## src/rtl/display_scan_ctrl.sv

```systemverilog
// Button-driven display selector with debounced next/prev/mode inputs and an optional auto-scan mode.
// Define DISP_SCAN_AUTO_EN to compile in the AUTO state, dwell counter, hold and btn_mode handling.

module display_scan_debounce #(
  parameter int unsigned CYCLES = 500000
) (
  input  logic clk,
  input  logic rst_n,
  input  logic btn_raw,
  output logic press
);

  localparam int unsigned CNT_W = (CYCLES > 1) ? $clog2(CYCLES) : 1;
  localparam logic [CNT_W-1:0] CNT_LAST = CNT_W'(CYCLES - 1);

  logic             sync1_q, sync1_d;
  logic             sync2_q, sync2_d;
  logic             level_q, level_d;
  logic             press_q, press_d;
  logic [CNT_W-1:0] cnt_q, cnt_d;

  always_ff @(posedge clk or negedge rst_n) begin
    if (!rst_n) begin
      sync1_q <= 1'b0;
      sync2_q <= 1'b0;
      level_q <= 1'b0;
      press_q <= 1'b0;
      cnt_q   <= '0;
    end else begin
      sync1_q <= sync1_d;
      sync2_q <= sync2_d;
      level_q <= level_d;
      press_q <= press_d;
      cnt_q   <= cnt_d;
    end
  end

  // The counter only survives while the synchronized input keeps disagreeing with the accepted level.
  always_comb begin
    sync1_d = btn_raw;
    sync2_d = sync1_q;
    level_d = level_q;
    cnt_d   = '0;
    if (sync2_q != level_q) begin
      if (cnt_q == CNT_LAST) begin
        level_d = sync2_q;
      end else begin
        cnt_d = cnt_q + CNT_W'(1);
      end
    end
    press_d = level_d & ~level_q;
  end

  assign press = press_q;

endmodule

module display_scan_ctrl #(
  parameter int unsigned DEBOUNCE_CYCLES = 500000,
  parameter int unsigned DWELL_CYCLES    = 50000000
) (
  input  logic       clk,
  input  logic       rst_n,
  input  logic       btn_next,
  input  logic       btn_prev,
  input  logic       btn_mode,
  input  logic       hold,
  output logic [3:0] sel,
  output logic       auto_active,
  output logic       step_pulse
);

  logic       next_press;
  logic       prev_press;
  logic       inc_req;
  logic       dec_req;
  logic       manual_step;
  logic       dwell_done;
  logic [3:0] sel_q, sel_d;
  logic       step_q, step_d;

  display_scan_debounce #(.CYCLES(DEBOUNCE_CYCLES)) u_db_next (
    .clk     (clk),
    .rst_n   (rst_n),
    .btn_raw (btn_next),
    .press   (next_press)
  );

  display_scan_debounce #(.CYCLES(DEBOUNCE_CYCLES)) u_db_prev (
    .clk     (clk),
    .rst_n   (rst_n),
    .btn_raw (btn_prev),
    .press   (prev_press)
  );

  // Simultaneous next and prev cancel each other out.
  assign inc_req     = next_press & ~prev_press;
  assign dec_req     = prev_press & ~next_press;
  assign manual_step = inc_req | dec_req;

`ifdef DISP_SCAN_AUTO_EN

  typedef enum logic {
    ST_MANUAL = 1'b0,
    ST_AUTO   = 1'b1
  } state_t;

  localparam int unsigned DW_W = (DWELL_CYCLES > 1) ? $clog2(DWELL_CYCLES) : 1;
  localparam logic [DW_W-1:0] DW_LAST = DW_W'(DWELL_CYCLES - 1);

  logic            mode_press;
  state_t          state_q, state_d;
  logic [DW_W-1:0] dwell_q, dwell_d;

  display_scan_debounce #(.CYCLES(DEBOUNCE_CYCLES)) u_db_mode (
    .clk     (clk),
    .rst_n   (rst_n),
    .btn_raw (btn_mode),
    .press   (mode_press)
  );

  always_ff @(posedge clk or negedge rst_n) begin
    if (!rst_n) begin
      state_q <= ST_MANUAL;
    end else begin
      state_q <= state_d;
    end
  end

  always_comb begin
    state_d = state_q;
    if (mode_press) begin
      state_d = (state_q == ST_MANUAL) ? ST_AUTO : ST_MANUAL;
    end
  end

  always_comb begin
    auto_active = (state_q == ST_AUTO);
  end

  // Mode changes and manual steps restart the dwell; a manual step also pre-empts a terminal count.
  always_comb begin
    dwell_d    = '0;
    dwell_done = 1'b0;
    if ((state_q == ST_AUTO) && !mode_press && !manual_step) begin
      if (hold) begin
        dwell_d = dwell_q;
      end else if (dwell_q == DW_LAST) begin
        dwell_done = 1'b1;
      end else begin
        dwell_d = dwell_q + DW_W'(1);
      end
    end
  end

  always_ff @(posedge clk or negedge rst_n) begin
    if (!rst_n) begin
      dwell_q <= '0;
    end else begin
      dwell_q <= dwell_d;
    end
  end

`else

  logic unused_auto_inputs;

  assign unused_auto_inputs = btn_mode ^ hold;
  assign dwell_done         = 1'b0;
  assign auto_active        = 1'b0;

`endif

  always_comb begin
    sel_d  = sel_q;
    step_d = 1'b0;
    if (inc_req) begin
      sel_d  = sel_q + 4'd1;
      step_d = 1'b1;
    end else if (dec_req) begin
      sel_d  = sel_q - 4'd1;
      step_d = 1'b1;
    end else if (dwell_done) begin
      sel_d  = sel_q + 4'd1;
      step_d = 1'b1;
    end
  end

  always_ff @(posedge clk or negedge rst_n) begin
    if (!rst_n) begin
      sel_q  <= 4'd0;
      step_q <= 1'b0;
    end else begin
      sel_q  <= sel_d;
      step_q <= step_d;
    end
  end

  assign sel        = sel_q;
  assign step_pulse = step_q;

endmodule

```

## config.mk

```make
export PLATFORM = ihp-sg13g2
export DESIGN_NAME = display_scan_ctrl
export DESIGN_NICKNAME = d
export VERILOG_FILES = /design/src/rtl/display_scan_ctrl.sv
export SDC_FILE = /design/constraint.sdc
export NUM_CORES = 1
export LEC_CHECK = 0
export ABC_AREA = 1
export BUFFER_PORTS_ARGS = -buffer_cell sg13g2_buf_2
export CAP_MARGIN = 20
export CORE_MARGIN = 25
export CORE_UTILIZATION = 35
export CTS_BUF_LIST = sg13g2_buf_4 sg13g2_buf_8 sg13g2_buf_16
export DETAILED_ROUTE_END_ITERATION = 7
export PLACE_DENSITY = 0.59
export SLEW_MARGIN = 25
export SYNTH_ARGS = -nofsm -noshare
export SYNTH_HDL_FRONTEND = slang
export SYNTH_SLANG_ARGS = --single-unit
```

## constraint.sdc

```tcl
create_clock -name clk -period 3.95 [get_ports clk]
set_input_delay 0.1975 -clock clk [delete_from_list [all_inputs] [get_ports clk]]
set_output_delay 0.1975 -clock clk [all_outputs]
set_load 0.01 [all_outputs]
```

== Word-level counts from Yosys, hierarchy flattened ==
Index checks and enable logic that the tools add are counted.
Storage, ports and cells
  bits in registers: 51
  logic and storage cells: 41
  memories kept: 0
  input port bits: 6
  output and inout port bits: 6
  bits in latches: 0
  RAM bits: 0
  bits in read-only memories: 0
Operators by class
  div/mod/pow operators: 0
  bitwise gates (word level): 8
  $mul: 0
  equality and inequality tests: 4
  shifts and indexed selects: 0
  $lt $le $gt $ge: 0
  $add $sub $neg: 4
  muxes and demuxes: 12
  reductions and logical operators: 1
Operator list (number)
  $mux W19: 4
  $add A19 B1 Y19 const B: 2
  $eq A19 B19 Y1 const B: 2
  $mux W4: 2
  $mux W1: 6
  $add A4 B1 Y4 const B: 1
  $and A1 B1 Y1: 4
  $not A1 Y1: 4
  $sub A4 B1 Y4 const B: 1
  $ne A1 B1 Y1: 2
  $reduce_bool A2 Y1: 1

== Longest topological paths before layout ==
Gate-level depths: netlist of run 1.
  word-level depth: 4
  mapped depth: 16
  depth with buffers taken out: 16

== By module ==
Synthesis of run 1 repeated with hierarchy kept, for this count alone.
Unflattened totals
  cell total of the unflattened synthesis: 255
  area, all modules: 4223.9 µm²
Modules (own cells, without submodules)
  display_scan_debounce: instances 2, sequential area each 1126.7 µm², area each 1857.9 µm², cells an instance 110
  display_scan_ctrl: instances 1, sequential area each 244.9 µm², area each 508.0 µm², cells an instance 35

== Least setup slack after synthesis of run 1 ==
Ideal clock, no wire load.
  path type: reg2reg
  start: reg u_db_prev.cnt_q[0]
  end: reg u_db_prev.cnt_q[16]
  required time: 3830 ps
  cell stages (with the launch flop): 17
  slack: 2490 ps
  library setup time: 120 ps
  path buffers: 0
  arrival time: 1340 ps
  clock period less this slack: 1460 ps
  cells stage by stage: dfrbpq_1 > nand2_2 > nor2b_2 > nand2_2 > nor2_2 > nand2_1 > nor2b_2 > nand2_2 > nor2_2 > nand2_2 > nor2_2 > nand2_2 > nor4_2 > inv_1 > nor2b_1 > nor2_1 > nor2_1
On the way
  word-level cells in the longest chain between the ends: 3
  elaborated cells between the ends (all ways): 4
  those cells by class: 1 x add/sub; 1 x eq/ne; 2 x mux
RTL lines
  start: declaration: line 20  | logic [CNT_W-1:0] cnt_q, cnt_d;
  start signal: assignment: line 34  | cnt_q <= cnt_d;
  $add A19 B1 Y19 or $eq A19 B19 Y1 (tied branches): line 48, 45
  $mux W19 (*): line 45  | if (cnt_q == CNT_LAST) begin
  $mux W19 (*): line 44  | if (sync2_q != level_q) begin
  net u_db_prev.cnt_d[16]: line 20
The timed path passes the listed nets; every way through them passes the cells marked *.
A chain may end at the register's enable or synchronous reset.

== Worst setup path after layout of run 1 ==
Same ends and word-level chain as after synthesis.

==> impl_metrics.toml, run 1 <==
[status]
status = "completed"

[die]
fp.dieArea_sq_mm = 0.0252
taps = 0
dieWidth_um = 159
pin_count = 12
placementRows = 28
fp.dieH_um = 159
core_sq_mm = 0.0114
start_util = 0.361

[routing]
ant_nets = 0
metal4WireLength_um = 32
viasPerCell = 5.77
vias = 1587
metal3WireLength_um = 2530
dr.max_layer_used = "Metal4"
wl_metal2_um = 2760
drt_first_iter_violations = 65
drc = 0
wire_per_inst_um = 19.4
firstDrtPassIters = 4
routed_wirelength_um = 5330

[clock_tree]
cts_resized = 0
cts.path.max_buffers = 2
numCtsBuffers = 9
path_clk_slew_ns = 0.05
clock-sinks = 51
htreeDepth = 3
cts_root_buffer = "buf_4"
cts_tree = "done"
clock_latency_ns = 0.23
cts_setup_buffers = 0
holdBufCountCts = 0

[place]
gp_congestion = 0.455
hpwlAfterDp_um = 3910
port_buffers = 8
place_ws_ns = 2.21

[worst_setup_path]
r2r-end = "u_db_prev.cnt_q[16]$_DFF_PN0_"
endpoint_kind = "register"
crit_start = "u_db_prev.cnt_q[0]$_DFF_PN0_"
critPathRequiredTime_ns = 4.06
rr_worst_depth = 16
worst_setup_path_start_kind = "register"
worstSetupPathType = "register to register"
reg2reg_slack_ns = 2.24
arrival_ns = 1.83
r2r_start = "u_db_prev.cnt_q[0]$_DFF_PN0_"
path_max_fanout = 7

[sta]
hold_viol = 0
worstMarginPinSlew_ns = 0.362
min_period_ns = 1.71
setup-tns-final_ns = 0
fanout_violations = 0
fin_ws_ns = 2.24
finalCritPeriodShare = 0.434
slew_viol_final = 0
rsz0062_at_grt = "no"
fmax_mhz = 583
fin_worst_skew_ns = 0.00801
setup_viol = 0
relSlewSlack = 0.856

[global_route]
grt_pass1_wl_um = 9550
grt_max_degree = 9
grt-ovfl-total = 0
grt_pass1_vias = 1684
antenna_found_initial = 0
groute.usage.overall = 0.0322

[synth]
ys_seq_elements = 51
synth_area_leaders = "dfrbpq_1 60%, nor2_1 8.1%, nor3_1 7.5%, inv_1 4.9%, nand2_1 3.3%"
ys.flop_type = "dfrbpq_1"
yosysUniqueCellTypes = 21
synth_top_cell_by_area = "dfrbpq_1"
syn_nets = 253
synth_most_common_cell = "dfrbpq_1"
synthCells = 247
ys_seq_area_frac = 0.605
syn-cell-area_sq_mm = 0.00413
yosysTopAreaCellShare = 0.605
synthTopCellsByCount = "51 x dfrbpq_1, 46 x nor2_1, 37 x inv_1, 34 x nor3_1, 19 x nand2_1"
ys_warn_count = 1
syn_avg_cell_area_sq_um = 16.7

[hold_path]
worstHoldEndpoint = "u_db_prev.sync1_q$_DFF_PN0_"
min_delay_path_depth = 1
worstHoldStart = "btn_prev"
hold_path.class = "input pin to register"

[pwr]
peakVddDrop_uv = 1920
pwr-share-seq = 0.762
netSwitchingFraction = 0.139
combPwrFrac = 0.019
p_int_w = 0.000793
p_per_area_mw_per_mm2 = 209
p_switching_w = 0.000128
power_frac_clock = 0.218
leakagePower_nw = 447

[cells_and_area]
diodes = 0
nFillCells = 747
layout.area.seq_sq_mm = 0.00250
multi_input_area_sq_mm = 0.00140
nets = 278
area_growth_pct = 6.63
final_layout_size_suffix_gt1_frac = 0.113

[run]
max-cap-violations = 0
## power groups by stage
stage | Clock [W] | Sequential, W | Combinational [W]
2_1_floorplan | 0 | 0.000712 | 0.00000730
3_3_place_gp | 0 | 0.000712 | 0.0000181
3_5_place_dp | 0 | 0.000712 | 0.0000184
4_1_cts | 0.000210 | 0.000702 | 0.0000186
5_1_grt | 0.000229 | 0.000701 | 0.0000207
6_report | 0.000201 | 0.000702 | 0.0000180
## sequential cells by signal, summed over array words and instances (netlist names)
name	cells
u_db_next.cnt_q	19
u_db_prev.cnt_q	19
sel	4
step_pulse	1
u_db_next.level_q	1
u_db_next.press	1
u_db_next.sync1_q	1
u_db_next.sync2_q	1
u_db_prev.level_q	1
u_db_prev.press	1
u_db_prev.sync1_q	1
u_db_prev.sync2_q	1
## layer usage
layer   GRT usage  up-vias
Metal1          -      887
Metal2     0.0771      690
Metal3     0.0540       10
Metal4          0        0
Metal5          0        -
## stage by stage
stage / util / power [W] / instance area [sq um] / hold slack, ns / cells
final: 0.385 / 0.000921 / 4410 / 0.0504 / 275
after detailed placement: 0.372 / 0.000731 / 4250 / 0.187 / 261
after global routing: 0.385 / 0.000951 / 4410 / 0.0156 / 275
after floorplan: - / 0.000720 / 4130 / 0.184 / 247
after CTS: 0.385 / 0.000931 / 4410 / 0.0343 / 275
after global placement: 0.372 / 0.000730 / 4250 / 0.186 / 261
## cells in the final DEF (no fill, tap or decap), drive strengths merged
cell type,count
nand4,7
nor4,5
nor3,37
and2,1
nand2b,5
nand3,6
tielo,1
nand2,24
xnor2,7
inv,42
o21ai,3
a21oi,3
buf,26
nor2,49
nor2b,8
dfrbpq,51
## cell families after synthesis
family / synth area share
XOR/XNOR: 0.0246
flip-flops: 0.605
AO/OA/AOI/OAI: 0.0132
other: 0.00176
buffers and inverters: 0.0540
AND/OR/NAND/NOR: 0.302
## worst max path at each step
stage / end / slack [ns] / cells past startpoint
3_5_place_dp: u_db_prev.cnt_q[16]$_DFF_PN0_ / 2.21 / 16
5_1_grt: u_db_next.cnt_q[17]$_DFF_PN0_ / 1.95 / 8
2_1_floorplan: u_db_prev.cnt_q[16]$_DFF_PN0_ / 2.49 / 16
6_report: u_db_prev.cnt_q[16]$_DFF_PN0_ / 2.24 / 16
3_3_place_gp: u_db_next.cnt_q[17]$_DFF_PN0_ / 2.24 / 9
4_1_cts: u_db_prev.cnt_q[16]$_DFF_PN0_ / 2.21 / 16
## worst max-delay path, cell delays in order (launching register included)
cell and delay (ns):
dfrbpq_1 0.21, nand2_2 0.06, nor2b_2 0.08, nand2_2 0.08, nor2_2 0.08, nand2_1 0.08
nor2b_2 0.09, nand2_2 0.07, nor2_2 0.08, nand2_2 0.07, nor2_2 0.08, nand2_2 0.09
nor4_2 0.25, inv_1 0.07, nor2b_1 0.09, nor2_1 0.05, nor2_1 0.05
## layout make-up
type	count	share of cell area
timing repair buffer	17	0.0313
clock buffer	9	0.0297
tie	1	0.00165
sequential	51	0.567
inverter	37	0.0457
multi-input combinational	155	0.318
clock inverter	5	0.00618
No activity file was read; power rests on OpenSTA's default activity.
==> run 2, diff against run 1 <==
--- a/config.mk
+++ b/config.mk
@@ -5,14 +5,14 @@
 export SDC_FILE = /design/constraint.sdc
 export NUM_CORES = 1
 export LEC_CHECK = 0
-export ABC_AREA = 1
+export ABC_AREA = 0
 export BUFFER_PORTS_ARGS = -buffer_cell sg13g2_buf_2
 export CAP_MARGIN = 20
 export CORE_MARGIN = 25
 export CORE_UTILIZATION = 35
 export CTS_BUF_LIST = sg13g2_buf_4 sg13g2_buf_8 sg13g2_buf_16
 export DETAILED_ROUTE_END_ITERATION = 7
-export PLACE_DENSITY = 0.59
+export PLACE_DENSITY = 0.61
 export SLEW_MARGIN = 25
 export SYNTH_ARGS = -nofsm -noshare
 export SYNTH_HDL_FRONTEND = slang
==> constraint.sdc (replaced) <==
create_clock -name clk -period 1.45 [get_ports clk]
set_input_delay 0.0725 -clock clk [delete_from_list [all_inputs] [get_ports clk]]
set_output_delay 0.0725 -clock clk [all_outputs]
set_load 0.01 [all_outputs]
==> run 2 against run 1 <==
Fmax is 38% higher. Total power grew to 2.7 times the previous value. Critical path depth is 12 lower. Clock skew is 0.0018 ns lower. Cell count is 2.2% higher. First-iteration DRC count is 3.1% lower.
==> impl_metrics.toml, run 2 <==
[synth]
synth_comb_area_leader = "simple AND/OR/NAND/NOR gates"
synth_most_common_cell = "dfrbpq_1"
synth-simple-area-share = 0.255
ys_seq_elements = 51
ys_seq_area_frac = 0.548
ys_warn_count = 1
syn-cell-area_sq_mm = 0.00456
ys.flop_type = "dfrbpq_1"
synthMuxAreaShare = 0.0318
yosysUniqueCellTypes = 28
synth_area_leaders = "dfrbpq_1 55%, xnor2_1 6.4%, nor2_1 5.4%, xor2_1 4.5%, nand4_1 3.3%"
synth_top_cell_by_area = "dfrbpq_1"
synth_xor_area_frac = 0.108
synth_compound_area_frac = 0.0199
yosysTopAreaCellShare = 0.548
syn_avg_cell_area_sq_um = 18.7
synthTopCellsByCount = "51 x dfrbpq_1, 34 x nor2_1, 20 x xnor2_1, 14 x nand4_1, 14 x xor2_1"
syn_nets = 250
synthCells = 244

[routing]
drt_first_iter_violations = 63
viasPerCell = 6.12
drc = 0
firstDrtPassIters = 4
vias = 1719
ant_nets = 0
routed_wirelength_um = 5980
wire_per_inst_um = 21.3

[cells_and_area]
final_area_sq_mm = 0.00488
final_common_cell = "dfrbpq_1"
final_cell_mix = "51 x dfrbpq_1, 34 x nor2_1, 20 x xnor2_1, 20 x buf_1, 18 x inv_1"
final_layout_size_suffix_gt1_frac = 0.0854
area_growth_pct = 7.17
nets = 284
nFillCells = 766
diodes = 0
finalNonFillerCells = 281

[sta]
fmax_mhz = 804
setup_viol = 0
min_period_ns = 1.24
worstMarginPinSlew_ns = 0.302
relSlewSlack = 0.880
slew_viol_final = 0
finalCritPeriodShare = 0.858
hold_viol = 0
setup-tns-final_ns = 0
fanout_violations = 0
fin_worst_skew_ns = 0.00619
rsz0062_at_grt = "no"
holdWs_ns = 0.0821

[status]
status = "completed"

[clock_tree]
cts_setup_buffers = 0
clock-sinks = 51
cts.path.max_buffers = 2
htreeDepth = 3
clock_latency_ns = 0.23
cts_resized = 0
cts_tree = "done"
cts_root_buffer = "buf_4"
numCtsBuffers = 9
path_clk_slew_ns = 0.05

[worst_setup_path]
endpoint_kind = "register"
critPathRequiredTime_ns = 1.54
arrival_ns = 1.34
worst_setup_path_start_kind = "register"
path_max_fanout = 6
worstSetupPathType = "register to register"

[place]
gp_congestion = 0.481
place_area_sq_mm = 0.00469
dp_cells = 265
port_buffers = 8
hpwlAfterDp_um = 4400

[die]
fp.dieArea_sq_mm = 0.0269
dieWidth_um = 164
placementRows = 29
pin_count = 12
core_sq_mm = 0.0124
fp.dieH_um = 164
start_util = 0.367
taps = 0

[pwr]
total_power_w = 0.00251
leakagePower_nw = 488
peakVddDrop_uv = 4640
p_per_area_mw_per_mm2 = 514

[global_route]
grt_pass1_wl_um = 10600
grt-ovfl-total = 0
grt_pass1_vias = 1830
grt_max_degree = 9
groute.usage.overall = 0.0343
antenna_found_initial = 0

[hold_path]
hold_path.class = "input pin to async pin"

[run]
max-cap-violations = 0
run 2: critical path: stages, from the launching register on:
cell and delay, ns:
dfrbpq_1 0.25, nand4_1 0.23, nor4_2 0.28, mux2_1 0.22
nor4_1 0.12
run 2: power by group:
group / switching [W] / total (W) / internal, W
Combinational: 0.0000348 / 0.0000537 / 0.0000189
Clock: 0.000296 / 0.000536 / 0.000239
Sequential: 0.0000123 / 0.00192 / 0.00191
run 2: layer usage:
metal   vias to the layer above  track usage  routed length, um
Metal5                        -            0                  0
Metal4                        0            0                 59
Metal3                       12       0.0535               2710
Metal2                      753       0.0876               3210
Metal1                      954            -                  -
run 2: layout make-up:
class / count / area [sq um] / share of cell area
Sequential cell: 51 / 2500 / 0.512
Tie cell: 1 / 7.26 / 0.00149
Timing Repair Buffer: 31 / 259 / 0.0531
Multi-Input combinational cell: 171 / 1890 / 0.387
Clock buffer: 9 / 131 / 0.0267
Inverter: 13 / 70.8 / 0.0145
Clock inverter: 5 / 27.2 / 0.00557
run 2: cells by family (layout without fill, tap and decap cells):
group / count (synthesis) / after routing
and+or+nand+nor: 119 / 119
DFF: 51 / 51
xor gates and xnor gates: 34 / 34
buffers and inverters: 21 / 58
AOI/OAI and AO/OA: 10 / 10
muxes: 8 / 8
other: 1 / 1
run 2: path summary, 6_finish.rpt:
check | from | endpoint | slack (ns) | cells after the start
setup / recovery | u_db_next.cnt_q[0]$_DFF_PN0_ | u_db_next.cnt_q[17]$_DFF_PN0_ | 0.21 | 4
hold / removal | rst_n | u_db_next.cnt_q[1]$_DFF_PN0_ | 0.08 | 1
setup reg to reg | u_db_next.cnt_q[0]$_DFF_PN0_ | u_db_next.cnt_q[17]$_DFF_PN0_ | 0.21 | 4
hold reg to reg | u_db_prev.sync1_q$_DFF_PN0_ | u_db_prev.sync2_q$_DFF_PN0_ | 0.20 | 0
max in group asynchronous | rst_n | u_db_prev.cnt_q[12]$_DFF_PN0_ | 0.91 | 3
min in group clk | u_db_prev.sync1_q$_DFF_PN0_ | u_db_prev.sync2_q$_DFF_PN0_ | 0.20 | 0
run 2: what timing repair did:
item	CTS	global route
setup endpoints to repair	0	0
endpoints found under the hold margin	2	0
hold buffers	2	0
run 2: metrics by stage:
step | utilization | setup slack [ns]
finish | 0.393 | 0.206
global route | 0.393 | 0.0674
CTS | 0.393 | 0.195
detailed placement | 0.378 | 0.209
global placement | 0.378 | 0.208
floorplan | - | 0.317
==> run 3, diff against run 2 <==
--- a/config.mk
+++ b/config.mk
@@ -9,10 +9,10 @@
 export BUFFER_PORTS_ARGS = -buffer_cell sg13g2_buf_2
 export CAP_MARGIN = 20
 export CORE_MARGIN = 25
-export CORE_UTILIZATION = 35
+export CORE_UTILIZATION = 54
 export CTS_BUF_LIST = sg13g2_buf_4 sg13g2_buf_8 sg13g2_buf_16
 export DETAILED_ROUTE_END_ITERATION = 7
-export PLACE_DENSITY = 0.61
+export PLACE_DENSITY = 0.84
 export SLEW_MARGIN = 25
 export SYNTH_ARGS = -nofsm -noshare
 export SYNTH_HDL_FRONTEND = slang
==> run 3 against run 2 <==
First-iteration DRC count increased by 44%. Global-route usage is 1.2 points higher. Combinational power up 6.0%. Sequential share of layout area decreased by 0.25 points. Cell count increased by 0.71%. Hold slack improved by 0.12 ns. Critical endpoint unchanged. Highest routed layer unchanged.
==> impl_metrics.toml, run 3 (synthesis gave the netlist of run 2 again) <==
[status]
status = "completed"

[worst_setup_path]
endpoint_kind = "register"
reg2reg_slack_ns = 0.12
rr_worst_depth = 4
worst_setup_path_start_kind = "register"
critPathRequiredTime_ns = 1.53
worstSetupPathType = "register to register"
path_max_fanout = 6
arrival_ns = 1.41

[sta]
holdWs_ns = 0.198
finalCritPeriodShare = 0.920
rsz0062_at_grt = "no"
setup-tns-final_ns = 0
fmax_mhz = 749
fin_worst_skew_ns = 0.00456
fin_ws_ns = 0.115
relSlewSlack = 0.889
fanout_violations = 0
setup_viol = 0
min_period_ns = 1.33
worstMarginPinSlew_ns = 0.277
hold_viol = 0
slew_viol_final = 0

[clock_tree]
htreeDepth = 3
cts_root_buffer = "buf_4"
cts_tree = "done"
clock_latency_ns = 0.23
cts.path.max_buffers = 2
path_clk_slew_ns = 0.05
numCtsBuffers = 9
cts_resized = 0
clock-sinks = 51

[global_route]
antenna_found_initial = 0
grt_pass1_vias = 1771
grt-ovfl-total = 0
grt_pass1_wl_um = 10500
grt_max_degree = 9
groute.usage.overall = 0.0468

[place]
hpwlAfterDp_um = 4600
gp_congestion = 0.472
port_buffers = 8
place_ws_ns = 0.130

[cells_and_area]
final_cell_mix = "51 x dfrbpq_1, 34 x nor2_1, 21 x buf_1"
nets = 286
post-route-util = 0.619
area_growth_pct = 7.68
final_layout_size_suffix_gt1_frac = 0.0848
diodes = 0
final_common_cell = "dfrbpq_1"

[hold_path]
min_delay_path_depth = 0
hold_path.class = "register to register"

[routing]
vias = 1776
routed_wirelength_um = 6230
viasPerCell = 6.28
wire_per_inst_um = 22.0
drt_first_iter_violations = 91
firstDrtPassIters = 4
ant_nets = 0
drc = 0

[die]
dieWidth_um = 142
placementRows = 23
start_util = 0.575
taps = 0
core_sq_mm = 0.00793
fp.dieArea_sq_mm = 0.0201
pin_count = 12
fp.dieH_um = 142

[pwr]
peakVddDrop_uv = 2810
total_power_w = 0.00252
p_per_area_mw_per_mm2 = 514
leakagePower_nw = 209

[run]
max-cap-violations = 0
## run 3: cell types whose count changed in the layout (fill, tap and decap cells not counted), sizes merged
| cell | previous run | this run |
|---|---|---|
| buf | 38 | 39 |
| dlygate4sd3 | 2 | 3 |
## run 3: through the flow
step                cell area, sq um  instances
floorplan                       4560        244
global placement                4700        266
detailed placement              4700        266
CTS                             4910        283
global route                    4910        283
finish                          4910        283
## run 3: worst paths after layout
| kind | startpoint | to |
|---|---|---|
| max | u_db_next.cnt_q[0]$_DFF_PN0_ | u_db_next.cnt_q[17]$_DFF_PN0_ |
| min | u_db_next.sync1_q$_DFF_PN0_ | u_db_next.sync2_q$_DFF_PN0_ |
| max reg2reg | u_db_next.cnt_q[0]$_DFF_PN0_ | u_db_next.cnt_q[17]$_DFF_PN0_ |
| min reg2reg | u_db_next.sync1_q$_DFF_PN0_ | u_db_next.sync2_q$_DFF_PN0_ |
| max in group asynchronous | rst_n | u_db_prev.sync2_q$_DFF_PN0_ |
| min in group asynchronous | rst_n | u_db_prev.cnt_q[9]$_DFF_PN0_ |
## run 3: layer usage
layer | track usage | wire [um] | vias up
Metal1 | - | - | 965
Metal5 | 0 | 0 | -
Metal4 | 0.000465 | 181 | 0
Metal3 | 0.0653 | 2540 | 37
Metal2 | 0.129 | 3500 | 774
## run 3: cell type report
| cell class | instances | area (sq um) |
|---|---|---|
| multi-input combinational | 171 | 1890 |
| tie | 1 | 7.26 |
| clock buffer | 9 | 131 |
| timing repair buffer | 33 | 283 |
| clock inverter | 5 | 27.2 |
| sequential | 51 | 2500 |
| inverter | 13 | 70.8 |
| fill | 401 | 3020 |
## run 3: repair_timing
item / in CTS / in global routing
endpoints found under the setup margin: 0 / 0
endpoints found under the hold margin: 3 / 0
setup buffers: 0 / 0
hold buffers: 3 / 0
## run 3: worst max-delay path: stages, from the launching register on
cell and delay (ns):
dfrbpq_1 0.25, nand4_1 0.25, nor4_2 0.29, mux2_1 0.22
nor4_1 0.16
## run 3: report_power, final
part           internal, W  switching, W
Sequential         0.00191     0.0000131
Clock             0.000239      0.000305
Combinational    0.0000214     0.0000355
Total              0.00217      0.000353
